### config.mk
export PLATFORM = ihp-sg13g2
export DESIGN_NAME = fsm_input_conditioner_flat
export DESIGN_NICKNAME = d
export VERILOG_FILES = /design/src/rtl/fsm_pkg.sv /design/src/rtl/fsm_input_conditioner_if.sv /design/src/rtl/fsm_debounce_ch.sv /design/src/rtl/fsm_input_conditioner.sv /design/src/flat_wrapper.sv
export SDC_FILE = /design/constraint.sdc
export NUM_CORES = 1
export LEC_CHECK = 0
export BUFFER_PORTS_ARGS = -buffer_cell sg13g2_buf_4
export CAP_MARGIN = 30
export CORE_UTILIZATION = 45
export DETAILED_ROUTE_END_ITERATION = 8
export PLACE_DENSITY = 0.65
export SKIP_CTS_REPAIR_TIMING = 1
export SYNTH_ARGS = -nofsm -noshare
export SYNTH_HDL_FRONTEND = slang
export SYNTH_HIERARCHICAL = 1
export SYNTH_SLANG_ARGS = --single-unit
export TNS_END_PERCENT = 5
### constraint.sdc
create_clock -name clk -period 1.2 [get_ports clk]
set_input_delay 0.36 -clock clk [delete_from_list [all_inputs] [get_ports clk]]
set_output_delay 0.36 -clock clk [all_outputs]
set_load 0.01 [all_outputs]
### src/rtl/fsm_pkg.sv
// fsm_pkg: shared event-code width, idle code and conditioner defaults
package fsm_pkg;
  localparam int E_W = 3;
  localparam logic [E_W-1:0] E_IDLE = '0;
  localparam int SYNC_STAGES_DEF = 2;
  localparam int DEBOUNCE_CYCLES_DEF = 16;
endpackage

### src/rtl/fsm_input_conditioner_if.sv
// fsm_input_conditioner_if: raw inputs, hold and conditioned event code
interface fsm_input_conditioner_if import fsm_pkg::*; ();
  logic [E_W-1:0] btn_in;
  logic hold;
  logic [E_W-1:0] E;
  logic e_changed;
  modport master (output btn_in, hold, input E, e_changed);
  modport slave (input btn_in, hold, output E, e_changed);
endinterface

### src/rtl/fsm_debounce_ch.sv
// fsm_debounce_ch: one-bit synchroniser, debounce counter and stable flag
module fsm_debounce_ch import fsm_pkg::*; #(
  parameter int SYNC_STAGES = SYNC_STAGES_DEF,
  parameter int DEBOUNCE_CYCLES = DEBOUNCE_CYCLES_DEF
) (
  input logic clk,
  input logic reset,
  input logic btn_in,
  output logic stable,
  output logic cnt_zero
);
  localparam int CW = $clog2(DEBOUNCE_CYCLES);
  logic [SYNC_STAGES-1:0] sr;
  logic [CW-1:0] cnt;
  logic sync;
  assign sync = sr[SYNC_STAGES-1];
  assign cnt_zero = cnt == '0;
  always_ff @(posedge clk or posedge reset)
    if (reset) begin
      sr <= '0;
      cnt <= '0;
      stable <= 1'b0;
    end else begin
      sr <= {sr[SYNC_STAGES-2:0], btn_in};
      if (sync == stable) cnt <= '0;
      else if (cnt == CW'(DEBOUNCE_CYCLES - 1)) begin
        cnt <= '0;
        stable <= sync;
      end else cnt <= cnt + CW'(1);
    end
endmodule

### src/rtl/fsm_input_conditioner.sv
// fsm_input_conditioner: debounces three raw inputs into a coherent event code
// that only moves when every channel is quiet, plus a one-cycle change strobe
module fsm_input_conditioner import fsm_pkg::*; #(
  parameter int SYNC_STAGES = SYNC_STAGES_DEF,
  parameter int DEBOUNCE_CYCLES = DEBOUNCE_CYCLES_DEF
) (
  input logic clk,
  input logic reset,
  fsm_input_conditioner_if.slave bus
);
  logic [E_W-1:0] stable, cnt_zero, e_q;
  logic e_chg, upd;
  for (genvar g = 0; g < E_W; g++) begin : g_ch
    fsm_debounce_ch #(.SYNC_STAGES(SYNC_STAGES), .DEBOUNCE_CYCLES(DEBOUNCE_CYCLES)) u_ch (
      .clk(clk),
      .reset(reset),
      .btn_in(bus.btn_in[g]),
      .stable(stable[g]),
      .cnt_zero(cnt_zero[g])
    );
  end
  // any channel mid-qualification blocks E so multi-bit moves land together
  assign upd = &cnt_zero && !bus.hold;
  always_ff @(posedge clk or posedge reset)
    if (reset) begin
      e_q <= E_IDLE;
      e_chg <= 1'b0;
    end else begin
      e_chg <= upd && stable != e_q;
      if (upd) e_q <= stable;
    end
  assign bus.E = e_q;
  assign bus.e_changed = e_chg;
endmodule

### src/flat_wrapper.sv
// flat-port wrapper written by rule: the top's interface ports become plain ports
module fsm_input_conditioner_flat import fsm_pkg::*;
#(
  parameter int SYNC_STAGES = SYNC_STAGES_DEF,
  parameter int DEBOUNCE_CYCLES = DEBOUNCE_CYCLES_DEF
)
  (clk, reset, bus_btn_in, bus_hold, bus_E, bus_e_changed);
  fsm_input_conditioner_if bus_i ();
  input logic clk;
  input logic reset;
  input wire logic [$bits(bus_i.btn_in)-1:0] bus_btn_in;
  input wire logic [$bits(bus_i.hold)-1:0] bus_hold;
  output wire logic [$bits(bus_i.E)-1:0] bus_E;
  output wire logic [$bits(bus_i.e_changed)-1:0] bus_e_changed;
  assign bus_i.btn_in = bus_btn_in;
  assign bus_i.hold = bus_hold;
  assign bus_E = bus_i.E;
  assign bus_e_changed = bus_i.e_changed;
  fsm_input_conditioner #(.SYNC_STAGES(SYNC_STAGES), .DEBOUNCE_CYCLES(DEBOUNCE_CYCLES)) u_core (.clk(clk), .reset(reset), .bus(bus_i));
endmodule
; ---- Word-level counts from Yosys, hierarchy flattened
; Cells that the tools add are included.
[op_classes]
reduce_logical = 10
n_eq_ne = 7
add_sub_neg = 3
n_mux = 6
bitwise = 3
[ops]
columns = cell, n
row1 = two-way mux 4 bit, 6
row2 = adder 4 x 1 -> 4 bit (second input constant), 3
row3 = == test 4 bit (second input constant), 3
row4 = zero test 4 bit, 3
row5 = AND reduction 2 bit, 3
row6 = == test 1 bit, 3
row7 = inequality test 3 bit, 1
row8 = NOT 1 bit, 3
row9 = AND reduction 3 bit, 1
row10 = logical AND 1 bit, 2
row11 = zero test 1 bit, 1
[totals]
wordCells = 40
inputBits = 6
out_inout_bits = 4
regBits = 25

; ---- Longest topological paths before layout
; Gate-level depths: netlist of run 1.
[logic_depth]
ltp_word = 4
mapped_depth = 3
ltp_nobuf = 3

; ---- By module
; The synthesis of run 1 kept the hierarchy.
[modules_own_cells]
columns = module, area_each_um2, seq_area_each_um2, n_inst, cells_per_inst
row1 = fsm_debounce_ch, 491.7, 342.9, 3, 21
row2 = fsm_input_conditioner, 333.8, 196.0, 1, 15

; ---- Worst setup path before layout of run 1
; No wires, ideal clock.
[synth_path]
path_type = register to register
start = reg u_core.g_ch[2].u_ch.cnt[0]
end = reg u_core.e_q[0], in the netlist u_core/bus.E[0]
synth_period_minus_slack_ps = 901
t_arrival_ps = 783
path_stages_with_launch = 4
setup_slack_ps = 299
setup_time_ps = 119
cell_sequence = dfrbpq_1 > nor4_1 > nand4_1 > mux2_1
[synth_via]
elab_chain_cells = 3
[synth_lines]
columns = element, line
row1 = "start, declared", fsm_debounce_ch.sv:14  ; logic [CW-1:0] cnt;
row2 = "start signal, assigned", fsm_debounce_ch.sv:29  ; end else cnt <= cnt + CW'(1);
row3 = zero test 4 bit, fsm_debounce_ch.sv:17  ; assign cnt_zero = cnt == '0;
row4 = named net u_core.cnt_zero[2], fsm_input_conditioner.sv:11  ; logic [E_W-1:0] stable, cnt_zero, e_q;
row5 = AND reduction 3 bit, fsm_input_conditioner.sv:23  ; assign upd = &cnt_zero && !bus.hold;
row6 = logical AND 1 bit, fsm_input_conditioner.sv:23
row7 = "end signal, assigned", fsm_input_conditioner.sv:30  ; if (upd) e_q <= stable;
row8 = "end, declared", fsm_input_conditioner.sv:11
; The timed path passes the listed nets, and every way through them passes these cells.
; A chain may end at the register's enable or synchronous reset.

; ---- Final worst setup path of run 1
[layout_path]
start = reg u_core.g_ch[2].u_ch.cnt[0]
end = reg u_core.e_q[1], in the netlist u_core/bus.E[1]
; Same word-level chain as after synthesis.

==> results of run 1 <==
## routing by layer
metal   wire length, um  vias to the layer above
Metal1                -                      310
Metal2             1000                      245
Metal3             1040                        0
Metal4                0                        0
Metal5                0                        -
## path summary, 6_finish.rpt
check | start | to | slack (ns) | depth (start not counted)
min in group asynchronous | reset | u_core/bus.E[2]$_DFFE_PP0P_ | 0.44 | 2
worst max register to register | u_core/g_ch[2].u_ch/cnt[0]$_DFF_PP0_ | u_core/bus.E[1]$_DFFE_PP0P_ | 0.17 | 3
worst min-delay path | u_core/g_ch[2].u_ch/sr[0]$_DFF_PP0_ | u_core/g_ch[2].u_ch/sr[1]$_DFF_PP0_ | 0.20 | 0
max in group asynchronous | reset | u_core/g_ch[2].u_ch/sr[0]$_DFF_PP0_ | 0.65 | 2
worst min register to register | u_core/g_ch[2].u_ch/sr[0]$_DFF_PP0_ | u_core/g_ch[2].u_ch/sr[1]$_DFF_PP0_ | 0.20 | 0
worst max-delay path | u_core/g_ch[2].u_ch/cnt[0]$_DFF_PP0_ | u_core/bus.E[1]$_DFFE_PP0P_ | 0.17 | 3
## logic make-up (layout without fill, tap and decap cells)
| family | count (synthesis) | after routing |
|---|---|---|
| DFF | 25 | 25 |
| and+or+nand+nor | 27 | 27 |
| xor gates and xnor gates | 15 | 15 |
| muxes | 6 | 6 |
| buffers and inverters | 5 | 22 |
## area by class of cell
cell class	count	share of cell area, %
Clock buffer	5	2.27
Inverter	5	1.45
Clock inverter	3	0.816
Multi-Input combinational cell	48	27.7
Timing Repair Buffer	9	6.53
Sequential cell	25	61.2
## power groups by stage
stage	clock network, uW	registers (uW)	logic (uW)
floorplan	0	1190	40.7
global placement	0	1190	57.3
detailed placement	0	1190	57.5
global route	305	1170	63.9
CTS	270	1170	57.7
finish	258	1170	56.4
## Yosys cell counts
master | count | share of area (%)
dfrbpq_1 | 25 | 68
xor2_1 | 9 | 7.2
nand3_1 | 3 | 1.5
nor4_1 | 3 | 1.8
mux2_1 | 6 | 6.0
nand4_1 | 4 | 2.4
inv_1 | 4 | 1.2
nor3_1 | 1 | 0.50
nor2_1 | 13 | 5.2
nand2_1 | 3 | 1.2
inv_2 | 1 | 0.40
xnor2_1 | 6 | 4.8
## stage by stage
stage / worst slack, ns / hold slack (ns) / instances / instance area (sq um)
2_1_floorplan: 0.299 / 0.184 / 78 / 1810
3_3_place_gp: 0.185 / 0.185 / 87 / 1940
3_5_place_dp: 0.168 / 0.190 / 87 / 1940
4_1_cts: 0.149 / 0.206 / 95 / 2000
5_1_grt: 0.0528 / 0.190 / 95 / 2000
6_report: 0.166 / 0.204 / 95 / 2000
## flip-flops by register name (all words and copies together) (netlist names)
signal                   flops
u_core/bus.e_changed         1
u_core/g_ch.u_ch/sr          6
u_core/g_ch.u_ch/stable      3
u_core/bus.E                 3
u_core/g_ch.u_ch/cnt        12
==> run_results.csv, run 1 <==
group,metric,value,unit
run_status,status,"finished, final reports clean",
drt,totalWireLength,2050,um
floorplan,die_area,9680,sq um
place,place_hpwl,1560,um
critical_path,critical_path.max_fanout,6,
cts,root_buffer,"buf_2",
timing,tns,0,ns
critical_path,crit_slowest_cell,"nand4_1",
cts,htreeDepth,2,
yosys,synthMuxAreaShare,6.02,%
layout,diodes,0,
floorplan,start_util,47.6,%
layout,final_common_cell,"dfrbpq_1",
critical_path,path_cells,"nor4_1 > nand4_1 > mux2_1",
timing,drv_fanout,0,
drt,wire_per_inst,21.5,um
global_route,use_metal4,0,%
floorplan,io_pins,10,
job,drv_cap,0,
layout,layout_common_cells,"25 x dfrbpq_1, 13 x nor2_1, 9 x buf_4, 9 x xor2_1, 7 x inv_1",
yosys,synth_comb_area_leader,"simple AND/OR/NAND/NOR gates",
drt,drc_errors,0,
place,place.gp.congestion,0.454,
timing,fmax,0.967,GHz
yosys,yosysUniqueCellTypes,12,
pwr,intPower,1270,uW
cts,clockBufferDepth,2,
layout,fillCellCount,213,
yosys,netlist_instances,78,
global_route,use_metal3,6.74,%
critical_path,path_buf_inv,0,
timing,drv_slew,0,
pwr,power.switching,215,uW
critical_path,crit_type,"flop to flop",
timing,worst_pin_slew,0.276,ns
pwr,p_comb_share,3.8,%
timing,period_needed,1.03,ns
timing,setup_viol,0,
timing,hold_viol_final,0,
timing,finClkSkew,0.00572,ns
cts,cts_made_buffers,5,
yosys,yosys.area_share.simple,12.6,%
critical_path,cp_top_family,"simple AND/OR/NAND/NOR gates",
cts,clock_latency,0.20,ns
drt,ant_nets,0,
layout,final_util,52.6,%
cts,cts_sinks,25,
yosys,synth-compound-area-share,0,%
layout,multi_input_area,555,sq um
floorplan,num_rows,16,
layout,ff_latch_area,1220,sq um
timing,slew_headroom,89.0,%
global_route,grt_max_degree,8,
critical_path,crit_arrival,1.12,ns
pwr,ir_drop,4980,uV
global_route,metal2_usage,8.04,%
global_route,antenna_found_initial,0,
yosys,synth_fp_nets,84,
layout,area_delta_synth_final,10.6,%
pwr,clkPwrFrac,17.4,%
floorplan,core_area,3800,sq um
global_route,grt_pass1_wl,3560,um
timing,rsz0062_at_grt,"no",
drt,drt_iter0_drc,28,
global_route,grt_remaining_overflow,0,
pwr,totalPowerFinal,1480,uW
hold_path,hold_class,"flop to flop",
yosys,yosysWarnings,7,
global_route,grt_pass1_vias,610,
cts,clk_pin_slew,0.07,ns
floorplan,die_h,98.4,um
critical_path,startpoint_type,"flop",
critical_path,worstPathRequired,1.29,ns
global_route,grt_use_total,3.67,%
place,port_buffers,9,
layout,final_nets,100,
critical_path,critPathMaxStageDelay,0.30,ns
yosys,syn_area,1810,sq um
floorplan,die_w,98.4,um
yosys,syn_avg_cell_area,23.2,sq um
cts,tritoncts,"built",
pwr,netSwitchingFraction,14.5,%
drt,routed-via-count,555,
global_route,grt_busiest_layer,"Metal2",
pwr,p_per_area,741,nW/um^2
pwr,p_leak,0.121,uW
drt,first_pass_iters,2,
yosys,seq_area_frac_synth,67.7,%
drt,avgViaCountPerCell,5.84,
critical_path,critPathCaptureType,"flop",
yosys,synthXorXnorAreaFrac,12.0,%
floorplan,taps,0,
pwr,pwr-share-seq,78.8,%
yosys,synth-seq-cells,25,
layout,drive_gt1_share,15.8,%
timing,fin_crit_sh,86.2,%
Power figures use the tool's default switching activity.
==> run 2: changes to the inputs <==
--- a/config.mk
+++ b/config.mk
@@ -9,6 +9,7 @@
 export CAP_MARGIN = 30
 export CORE_UTILIZATION = 45
 export DETAILED_ROUTE_END_ITERATION = 8
+export GPL_TIMING_DRIVEN = 1
 export PLACE_DENSITY = 0.65
 export SKIP_CTS_REPAIR_TIMING = 1
 export SYNTH_ARGS = -nofsm -noshare
==> constraint.sdc (replaced) <==
create_clock -name clk -period 1.2 [get_ports clk]
set_input_delay 0.24 -clock clk [delete_from_list [all_inputs] [get_ports clk]]
set_output_delay 0.24 -clock clk [all_outputs]
set_load 0.01 [all_outputs]
==> run 2 against run 1 <==
  * Non-clock buffer count did not move
  * Clock power barely moved
  * Global-route usage barely moved
  * Die area did not move
  * Power barely moved
  * Via count fell by 2.7%
  * Critical endpoint is now u_core/bus.E[2]$_DFFE_PP0P_
  * Largest cell class unchanged
  * Highest routed layer is now Metal4
==> run_results.csv, run 2 (synthesis gave the netlist of run 1 again) <==
group,metric,value,unit
run_status,status,"finished, final reports clean",
hold_path,hold_end,"u_core/g_ch[0].u_ch/sr[0]$_DFF_PP0_",
floorplan,core_area,3800,sq um
critical_path,r2r_cells,3,
global_route,grt_pass1_wl,3610,um
critical_path,crit_slowest_cell,"nand4_1",
layout,largest_reg_flops,12,
drt,routed-via-count,540,
floorplan,die_area,9680,sq um
floorplan,die_h,98.4,um
timing,fin_crit_sh,87.1,%
global_route,antenna_found_initial,0,
cts,clk_pin_slew,0.07,ns
critical_path,r2r_end,"u_core/bus.E[2]$_DFFE_PP0P_",
place,place.gp.congestion,0.472,
timing,tns,0,ns
drt,wire_per_inst,21.5,um
layout,top_regs,"u_core/g_ch.u_ch/cnt x12, u_core/g_ch.u_ch/sr x6",
global_route,grt_use_total,3.65,%
cts,htreeDepth,2,
cts,tritoncts,"built",
cts,clock_latency,0.20,ns
place,port_buffers,9,
place,place_ws,0.162,ns
timing,rsz0062_at_grt,"no",
pwr,p_per_area,741,nW/um^2
floorplan,start_util,47.6,%
layout,final_nets,100,
cts,clockBufferDepth,2,
timing,finClkSkew,0.00486,ns
layout,diodes,0,
drt,totalWireLength,2040,um
drt,wl_metal3,985,um
global_route,grt_pass1_vias,609,
job,drv_cap,0,
floorplan,io_pins,10,
drt,drt-metal2-wl,1050,um
global_route,grt_max_degree,8,
critical_path,critPathCaptureType,"flop",
critical_path,r2r_start,"u_core/g_ch[1].u_ch/cnt[0]$_DFF_PP0_",
pwr,p_leak,0.120,uW
critical_path,critical_path.max_fanout,6,
pwr,ir_drop,5380,uV
critical_path,crit_type,"flop to flop",
floorplan,die_w,98.4,um
drt,ant_nets,0,
drt,drc_errors,0,
timing,fmax,0.956,GHz
critical_path,crit_arrival,1.14,ns
critical_path,path_cells,"nor4_1 > nand4_1 > mux2_1",
layout,final_util,52.6,%
timing,worst_pin_slew,0.274,ns
critical_path,startpoint_type,"flop",
layout,area_delta_synth_final,10.6,%
timing,period_needed,1.05,ns
timing,worst_slack,0.154,ns
hold_path,whs_path_depth,1,
drt,drt_iter0_drc,29,
layout,layout_common_cells,"25 x dfrbpq_1, 13 x nor2_1, 9 x buf_4, 9 x xor2_1, 7 x inv_1",
critical_path,path_buf_inv,0,
place,place_hpwl,1540,um
floorplan,taps,0,
cts,cts_sinks,25,
cts,cts_made_buffers,5,
timing,setup_viol,0,
global_route,grt_remaining_overflow,0,
critical_path,rrSetupSlack,0.15,ns
timing,hold_viol_final,0,
layout,drive_gt1_share,15.8,%
layout,top_register,"u_core/g_ch.u_ch/cnt",
hold_path,hp-start,"bus_btn_in[0]",
critical_path,cp.depth,3,
hold_path,hold_class,"primary input to flop",
drt,wl_metal4,7,um
critical_path,critPathMaxStageDelay,0.30,ns
floorplan,num_rows,16,
layout,fillCellCount,214,
timing,drv_fanout,0,
drt,avgViaCountPerCell,5.68,
critical_path,worstPathRequired,1.29,ns
drt,first_pass_iters,4,
timing,slew_headroom,89.1,%
layout,final_common_cell,"dfrbpq_1",
critical_path,cp_top_family,"simple AND/OR/NAND/NOR gates",
timing,drv_slew,0,
cts,root_buffer,"buf_2",
## run 2: worst max path at each step
stage                                         start                     endpoint  slack [ns]
5_1_grt        u_core/g_ch[1].u_ch/cnt[0]$_DFF_PP0_  u_core/bus.E[2]$_DFFE_PP0P_        0.06
6_report       u_core/g_ch[1].u_ch/cnt[0]$_DFF_PP0_  u_core/bus.E[2]$_DFFE_PP0P_        0.15
2_1_floorplan  u_core/g_ch[2].u_ch/cnt[0]$_DFF_PP0_  u_core/bus.E[0]$_DFFE_PP0P_        0.30
4_1_cts        u_core/g_ch[1].u_ch/cnt[0]$_DFF_PP0_  u_core/bus.E[2]$_DFFE_PP0P_        0.13
3_5_place_dp   u_core/g_ch[1].u_ch/cnt[0]$_DFF_PP0_  u_core/bus.E[2]$_DFFE_PP0P_        0.16
3_3_place_gp   u_core/g_ch[2].u_ch/cnt[0]$_DFF_PP0_  u_core/bus.E[2]$_DFFE_PP0P_        0.16
## run 2: layout make-up
type                            instances  area [sq um]  share of cell area (%)
Timing Repair Buffer                    9           131                    6.53
Multi-Input combinational cell         48           555                    27.7
Clock inverter                          3          16.3                   0.816
Sequential cell                        25          1220                    61.2
Clock buffer                            5          45.4                    2.27
Inverter                                5          29.0                    1.45
## run 2: per-layer routing
layer   share of wire (%)  global-route usage [%]  vias up
Metal3                 48                    6.20        2
Metal1                  -                       -      314
Metal4               0.34                       0        0
Metal5                  0                       0        -
Metal2                 51                    8.71      224
## run 2: where the power goes
group	total [uW]	internal (uW)	switching, uW
clock	257	91.1	166
sequential	1170	1150	21.4
combinational	57.3	29.7	27.5
total	1480	1270	215
## run 2: per-stage QoR
stage	cell area [sq um]	hold slack [ns]	instances	total power, uW
3_5_place_dp	1940	0.184	87	1250
2_1_floorplan	1810	0.184	78	1230
3_3_place_gp	1940	0.185	87	1250
5_1_grt	2000	0.0735	95	1540
4_1_cts	2000	0.104	95	1500
6_report	2000	0.115	95	1480
==> run 3: changes to the inputs <==
==> constraint.sdc (replaced) <==
create_clock -name clk -period 1 [get_ports clk]
set_input_delay 0.2 -clock clk [delete_from_list [all_inputs] [get_ports clk]]
set_output_delay 0.2 -clock clk [all_outputs]
set_load 0.01 [all_outputs]
==> run 3 against run 2 <==
  * Critical path depth up 1
  * Largest cell class unchanged
  * Power increased by 21%
  * Final cell count grew 6.3%
  * Cell area up 3.3%
==> run_results.csv, run 3 (synthesis gave the netlist of run 1 again) <==
group,metric,value,unit
run_status,status,"finished, final reports clean",
cts,cts_sinks,25,
hold_path,hold_class,"primary input to flop",
timing,tns,0,ns
timing,fmax,1.11,GHz
layout,diodes,0,
drt,drc_errors,0,
cts,cts_made_buffers,5,
layout,layout_common_cells,"25 x dfrbpq_1, 13 x nor2_1, 9 x buf_4, 9 x xor2_1, 7 x inv_1",
place,port_buffers,9,
critical_path,crit_slowest_cell,"dfrbpq_1",
floorplan,start_util,47.6,%
place,place_ws,0.0662,ns
global_route,grt_pass1_vias,610,
pwr,totalPowerFinal,1790,uW
layout,design_area,2070,sq um
cts,root_buffer,"buf_2",
global_route,grt_pass1_wl,3870,um
cts,clockBufferDepth,2,
floorplan,io_pins,10,
drt,drt_iter0_drc,28,
drt,avgViaCountPerCell,5.62,
floorplan,num_rows,16,
layout,final_common_cell,"dfrbpq_1",
floorplan,die_area,9680,sq um
timing,worst_pin_slew,0.204,ns
layout,final_nets,106,
drt,ant_nets,0,
pwr,power.switching,263,uW
job,drv_cap,0,
place,place_hpwl,1690,um
floorplan,taps,0,
pwr,p_comb_share,5.1,%
critical_path,critPathCaptureType,"flop",
timing,slew_headroom,91.9,%
timing,drv_slew,0,
drt,wire_per_inst,22.8,um
global_route,grt_max_degree,8,
layout,top_register,"u_core/g_ch.u_ch/cnt",
pwr,intPower,1530,uW
critical_path,crit_arrival,0.99,ns
timing,finClkSkew,0.00271,ns
critical_path,critPathMaxStageDelay,0.24,ns
cts,htreeDepth,2,
timing,hold_viol_final,0,
pwr,p_per_area,868,nW/um^2
floorplan,core_area,3800,sq um
critical_path,crit_type,"flop to flop",
critical_path,path_cells,"nor4_2 > nand4_1 > buf_1 > mux2_1",
timing,drv_fanout,0,
drt,routed-via-count,568,
layout,largest_reg_flops,12,
timing,period_needed,0.904,ns
global_route,antenna_found_initial,0,
cts,clock_latency,0.20,ns
cts,clk_pin_slew,0.07,ns
pwr,p_leak,0.117,uW
layout,drive_gt1_share,16.8,%
place,place.gp.congestion,0.470,
floorplan,die_h,98.4,um
pwr,pwr-share-seq,77.8,%
place,placedInstanceArea,1980,sq um
layout,fillCellCount,214,
critical_path,worstPathRequired,1.09,ns
pwr,ir_drop,5970,uV
layout,final_util,54.3,%
timing,rsz0062_at_grt,"no",
timing,setup_viol,0,
pwr,netSwitchingFraction,14.7,%
drt,first_pass_iters,4,
drt,totalWireLength,2310,um
critical_path,startpoint_type,"flop",
global_route,grt_remaining_overflow,0,
cts,tritoncts,"built",
layout,area_delta_synth_final,14.2,%
critical_path,critical_path.max_fanout,5,
global_route,grt_use_total,4.02,%
layout,top_regs,"u_core/g_ch.u_ch/cnt x12, u_core/g_ch.u_ch/sr x6",
pwr,clkPwrFrac,17.2,%
floorplan,die_w,98.4,um
timing,worst_slack,0.0961,ns
timing,fin_crit_sh,90.4,%
==> run 3: power groups by stage <==
stage	clock (uW)	combinational (uW)	sequential (uW)
detailed placement	0	87.9	1420
floorplan	0	48.8	1420
CTS	324	88.9	1390
global route	366	102	1390
finish	308	90.8	1400
global placement	0	85.3	1420
==> run 3: layout make-up <==
class	count	area, sq um	share of cell area (%)
Timing Repair Buffer	15	174	8.43
Sequential cell	25	1220	59.3
Multi-Input combinational cell	48	577	27.9
Clock buffer	5	45.4	2.19
Inverter	5	29.0	1.40
Clock inverter	3	16.3	0.790
==> run 3: path summary, 6_finish.rpt <==
kind	start	end	slack, ns	cells past startpoint
max in group asynchronous	reset	u_core/g_ch[1].u_ch/sr[0]$_DFF_PP0_	0.60	2
worst min register to register	u_core/g_ch[0].u_ch/sr[0]$_DFF_PP0_	u_core/g_ch[0].u_ch/sr[1]$_DFF_PP0_	0.20	0
worst max register to register	u_core/g_ch[1].u_ch/cnt[1]$_DFF_PP0_	u_core/bus.E[2]$_DFFE_PP0P_	0.1	4
min in group asynchronous	reset	u_core/bus.E[1]$_DFFE_PP0P_	0.28	2
worst max-delay path	u_core/g_ch[1].u_ch/cnt[1]$_DFF_PP0_	u_core/bus.E[2]$_DFFE_PP0P_	0.1	4
worst min-delay path	bus_btn_in[0]	u_core/g_ch[0].u_ch/sr[0]$_DFF_PP0_	0.08	1
==> run 3: per-layer routing <==
layer,routed length (um),global-route usage [%],vias to the layer above
Metal4,18,0,0
Metal3,1020,6.70,4
Metal2,1260,9.75,241
Metal5,0,0,-
Metal1,-,-,323
==> run 3: through the flow <==
step	hold slack (ns)	cells
2_1_floorplan	0.184	78
3_3_place_gp	0.184	93
3_5_place_dp	0.184	93
4_1_cts	0.0662	101
5_1_grt	0.0362	101
6_report	0.0781	101
==> run 3: critical path, delay by kind of cell (launching register included) <==
| family | cells | cell delay (ns) |
|---|---|---|
| buffers and inverters | 1 | 0.14 |
| flip-flops | 1 | 0.24 |
| multiplexers | 1 | 0.15 |
| AND/OR/NAND/NOR | 2 | 0.27 |
